===== config.mk =====
export PLATFORM = ihp-sg13g2
export DESIGN_NAME = matvec_sequencer
export DESIGN_NICKNAME = d
export VERILOG_FILES = /design/src/rtl/matvec_sequencer_pkg.sv /design/src/rtl/matvec_sequencer_row_addr_gen.sv /design/src/rtl/matvec_sequencer.sv
export SDC_FILE = /design/constraint.sdc
export NUM_CORES = 1
export LEC_CHECK = 0
export ABC_AREA = 1
export BUFFER_PORTS_ARGS = -buffer_cell sg13g2_buf_4
export CAP_MARGIN = 15
export CORE_ASPECT_RATIO = 1.25
export CORE_MARGIN = 25
export CORE_UTILIZATION = 54
export DETAILED_ROUTE_END_ITERATION = 10
export PLACE_DENSITY = 0.94
export SLEW_MARGIN = 20
export SYNTH_ARGS = -nofsm -noshare
export SYNTH_HDL_FRONTEND = slang
export SYNTH_SLANG_ARGS = --single-unit
export TNS_END_PERCENT = 1

===== constraint.sdc =====
create_clock -name CLK -period 3.4 [get_ports CLK]
set_clock_uncertainty 0.2 [all_clocks]
set_input_delay 0.51 -clock CLK [delete_from_list [all_inputs] [get_ports CLK]]
set_output_delay 0.51 -clock CLK [all_outputs]
set_load 0.005 [all_outputs]

===== src/rtl/matvec_sequencer_pkg.sv =====
// Shared definitions for the matrix-vector sequencer: FSM state encoding.
package matvec_sequencer_pkg;

  typedef enum logic [2:0] {
    IDLE      = 3'd0,
    START     = 3'd1,
    WAIT_BUSY = 3'd2,
    WAIT_DONE = 3'd3,
    WRITE     = 3'd4,
    FINISH    = 3'd5
  } state_t;

endpackage


===== src/rtl/matvec_sequencer_row_addr_gen.sv =====
// Row bookkeeping: row index counter, row base accumulator and flat
// matrix-memory address translation.
module row_addr_gen #(
  parameter int unsigned matrix_width      = 128,
  parameter int unsigned matrix_height     = 128,
  parameter int unsigned address_width     = 8,
  parameter int unsigned mem_address_width = 16,
  parameter int unsigned res_address_width = 8
) (
  input  logic                         CLK,
  input  logic                         RST,
  input  logic                         clear,
  input  logic                         advance,
  input  logic [address_width-1:0]     row_addr,
  output logic [mem_address_width-1:0] mem_addr_c,
  output logic [res_address_width-1:0] row_idx,
  output logic                         last_row_c
);

  localparam logic [mem_address_width-1:0] row_step = mem_address_width'(matrix_width);
  localparam logic [res_address_width-1:0] last_idx = res_address_width'(matrix_height - 1);

  logic [mem_address_width-1:0] row_base;

  // Base advances by one row width per row, so no multiplier is needed.
  always_ff @(posedge CLK) begin
    if (RST || clear) begin
      row_base <= '0;
      row_idx  <= '0;
    end else if (advance) begin
      row_base <= row_base + row_step;
      row_idx  <= row_idx + res_address_width'(1);
    end
  end

  assign mem_addr_c = row_base + mem_address_width'(row_addr);
  assign last_row_c = (row_idx == last_idx);

endmodule


===== src/rtl/matvec_sequencer.sv =====
// Matrix-vector multiply sequencer: launches the row engine once per row and
// writes each returned dot product into the result memory at the row index.
module matvec_sequencer
  import matvec_sequencer_pkg::*;
#(
  parameter int unsigned matrix_width      = 128,
  parameter int unsigned matrix_height     = 128,
  parameter int unsigned data_width        = 32,
  parameter int unsigned address_width     = 8,
  parameter int unsigned mem_address_width = 16,
  parameter int unsigned res_address_width = 8
) (
  input  logic                         CLK,
  input  logic                         RST,
  input  logic                         GO,
  output logic                         BUSY,
  output logic                         DONE,
  output logic                         ROW_ST,
  input  logic                         ROW_RD,
  input  logic [data_width-1:0]        ROW_DATA,
  input  logic [address_width-1:0]    ROW_ADDR,
  output logic [mem_address_width-1:0] MEM_ADDR,
  output logic                         RES_WR,
  output logic [res_address_width-1:0] RES_ADDR,
  output logic [data_width-1:0]        RES_DATA,
  output logic [res_address_width-1:0] ROW_IDX
);

  state_t state;
  state_t state_next;
  logic   clear;
  logic   advance;
  logic   capture;
  logic   last_row_c;
  logic [res_address_width-1:0] row_idx;

  row_addr_gen #(
    .matrix_width     (matrix_width),
    .matrix_height    (matrix_height),
    .address_width    (address_width),
    .mem_address_width(mem_address_width),
    .res_address_width(res_address_width)
  ) u_row_addr_gen (
    .CLK       (CLK),
    .RST       (RST),
    .clear     (clear),
    .advance   (advance),
    .row_addr  (ROW_ADDR),
    .mem_addr_c(MEM_ADDR),
    .row_idx   (row_idx),
    .last_row_c(last_row_c)
  );

  assign ROW_IDX = row_idx;

  always_ff @(posedge CLK) begin
    if (RST) state <= IDLE;
    else     state <= state_next;
  end

  // Next state plus per-state control strobes to the row bookkeeping.
  always_comb begin
    state_next = state;
    clear      = 1'b0;
    advance    = 1'b0;
    capture    = 1'b0;
    unique case (state)
      IDLE: begin
        if (GO) begin
          clear      = 1'b1;
          state_next = START;
        end
      end
      START: state_next = WAIT_BUSY;
      // Engine RD idles high; wait for it to drop before waiting for completion.
      WAIT_BUSY: begin
        if (!ROW_RD) state_next = WAIT_DONE;
      end
      WAIT_DONE: begin
        if (ROW_RD) begin
          capture    = 1'b1;
          state_next = WRITE;
        end
      end
      WRITE: begin
        if (last_row_c) begin
          state_next = FINISH;
        end else begin
          advance    = 1'b1;
          state_next = START;
        end
      end
      FINISH:  state_next = IDLE;
      default: state_next = IDLE;
    endcase
  end

  // Outputs are registered from the next state so each is high exactly in its state.
  always_ff @(posedge CLK) begin
    if (RST) begin
      BUSY     <= 1'b0;
      DONE     <= 1'b0;
      ROW_ST   <= 1'b0;
      RES_WR   <= 1'b0;
      RES_ADDR <= '0;
      RES_DATA <= '0;
    end else begin
      BUSY   <= (state_next != IDLE);
      DONE   <= (state_next == FINISH);
      ROW_ST <= (state_next == START);
      RES_WR <= (state_next == WRITE);
      if (capture) begin
        RES_DATA <= ROW_DATA;
        RES_ADDR <= row_idx;
      end
    end
  end

endmodule


==> flow_summary.ini <==
[yosys]
synth-seq-cells = 64
ys_types = 22
synth_compound_gate_area_share_pct = 17.2
yosysWarnings = 1
synthSimpleGateAreaFrac_pct = 12.3
postSynthCellCount = 323
synth_comb_area_leader = compound AO/OA/AOI/OAI gates
synth_area_um2 = 5260
synth-xor-area-share_pct = 1.66
synth_area_per_cell_um2 = 16.3
synth_mux_area_share_pct = 0
ys_seq_area_share_pct = 59.6

[cells_and_area]
most-common-layout-cells = buf_4 (98), dfrbpq_1 (64), tiehi (64)
nFillCells = 363
drive_gt1_share_pct = 24.6
area_growth_pct = 42.3
layout_commonest_cell = buf_4
nets = 545
seq_area_um2 = 3140
final_util_pct = 80.5
antenna_cells = 0
multiInputGateArea_um2 = 1640

[grt]
grt_max_degree = 17
grtUsageTotal_pct = 7.53
antenna_found_initial = 0
grt_pass1_wl_um = 18300
grt_pass1_vias = 2645
gr-total-overflow = 0

[clock_network]
cts_resized = 0
hold_buffers = 0
cts_buffer_depth = 2
clockRootBuffer = buf_4
cts_made_buffers = 17
cts_tree = built
clk_latency_ps = 330
h-tree-depth = 4
cts_setup_buffers = 0
clk_pin_slew_ps = 30
clock_sinks = 64

[sta]
fin_ws_ps = 1270
setup-tns-final_ps = 0
rsz0062_at_grt = false
fin_hold_ws_ps = 114
hold_viol = 0
fmax_mhz = 469
drv_slew = 0
relSlewSlack_pct = 89.6
period_share_pct = 62.6
tightest_slew_ps = 262
setup_violations = 0
fin_crit_ps = 2130
drv_fanout = 1

[status]
status = finished with violations
violations = max-fanout violations

[floorplan]
rows = 28
die_w_um = 138
core_um2 = 9300
initial_core_util_pct = 56.6
die_area_um2 = 22200
nWellTaps = 0
num_io_pins = 112
die_y_um = 160

[pwr]
powerDensity_nw_per_um2 = 224
ir_drop_uv = 1410
intPower_uw = 1430
p_total_uw = 1680
p_sw_share_pct = 14.6
power_switching_uw = 246
p_seq_share_pct = 62.2
pwr-share-comb_pct = 5.0
clkPwrFrac_pct = 32.8
leakagePower_uw = 0.175

[detailed_routing]
viasPerCell = 5.18
wl_um = 11900
wl_metal2_um = 6960
ant_nets = 0
wl_per_cell_um = 23.8
drt-initial-drc-count = 148
drc = 0
route.metal4.wl_um = 220
dr.pass1.iters = 4
route.metal3.wl_um = 4700
via_count = 2587

[placement]
dp_hpwl_um = 9360
place_ws_ps = 1310
portBuffers = 97
place_congestion = 0.549

[worst_setup_path]
arrival_ps = 1420
critical_path_class = reg2out
start_kind = flip-flop
crit_fanout = 6
worstPathRequired_ps = 2690
worstSetupEndpointType = primary output

[hold_path]
hp-class = reg2reg

[job]
max-cap-violations = 0
-- power groups by stage --
stage	Sequential, µW	Combinational [µW]	Clock [µW]
finish	1040	83.5	551
global route	1040	92.2	595
CTS	1040	81.7	562
detailed placement	1050	80.2	0
global placement	1050	77.9	0
floorplan	1050	34.8	0
-- per-stage QoR --
stage               std cells  instance area (µm²)
CTS                       499                 7490
global route              499                 7490
floorplan                 386                 5720
global placement          482                 7100
finish                    499                 7490
detailed placement        482                 7100
-- layout make-up --
| cell class | instances | area share [%] |
|---|---|---|
| Inverter | 53 | 3.85 |
| Clock buffer | 17 | 5.23 |
| Timing Repair Buffer | 119 | 20.9 |
| Tie cell | 64 | 6.20 |
| Multi-Input combinational cell | 182 | 21.9 |
| Sequential cell | 64 | 41.9 |
-- final timing paths --
check	start	to	slack, ps	cells past startpoint
max	u_row_addr_gen.row_base[7]	MEM_ADDR[15]	1270	7
min	u_row_addr_gen.row_idx[3]	u_row_addr_gen.row_idx[3]	110	2
max reg2reg	state[1]	RES_DATA[23]	1580	8
min reg2reg	u_row_addr_gen.row_idx[3]	u_row_addr_gen.row_idx[3]	110	2
-- cell families after synthesis --
kind of cell              Yosys count
buffers and inverters              76
DFF                                64
xor gates and xnor gates            6
and+or+nand+nor                    76
other                               1
AOI/OAI and AO/OA                 100
-- critical path, stage by stage (launching register included) --
cell	delay, ps
dfrbpq_1	250
nand2_2	100
nor3_2	160
nand3_1	160
nor2b_2	110
nand3_1	110
xnor2_1	100
buf_4	110
-- per-layer routing --
metal / GRT usage (%) / up-vias / part of all wire [%]
Metal1: - / 1384 / -
Metal5: 0 / - / 0
Metal4: 0.0612 / 0 / 1.9
Metal3: 11.0 / 48 / 40
Metal2: 20.2 / 1155 / 59
-- cell usage after synthesis --
| cell type | count | share of area [%] |
|---|---|---|
| nand4_1 | 1 | 0.21 |
| o21ai_1 | 51 | 8.8 |
| nor2b_2 | 2 | 0.48 |
| nor3_2 | 1 | 0.31 |
| buf_1 | 18 | 2.5 |
| and2_1 | 2 | 0.34 |
| buf_8 | 1 | 0.45 |
| nor2_2 | 2 | 0.41 |
| nor2b_1 | 3 | 0.52 |
| nand2_2 | 4 | 0.83 |
| nand3_1 | 6 | 1.0 |
| inv_1 | 53 | 5.5 |
| nand2b_1 | 2 | 0.34 |
| xnor2_1 | 4 | 1.1 |
| a21oi_1 | 49 | 8.4 |
| dfrbpq_1 | 64 | 60 |
| xor2_1 | 2 | 0.55 |
| tiehi | 1 | 0.14 |
| nor2_1 | 23 | 3.2 |
| buf_2 | 4 | 0.69 |
| nand2_1 | 16 | 2.2 |
| nor3_1 | 14 | 2.4 |
-- state kept, by name, indices dropped and copies added (netlist names) --
name and count:
u_row_addr_gen.row_base 9, ROW_ST 1, u_row_addr_gen.row_idx 8, RES_DATA 32, BUSY 1, state 3, RES_ADDR 8, DONE 1
RES_WR 1
Power figures use the tool's default switching activity.
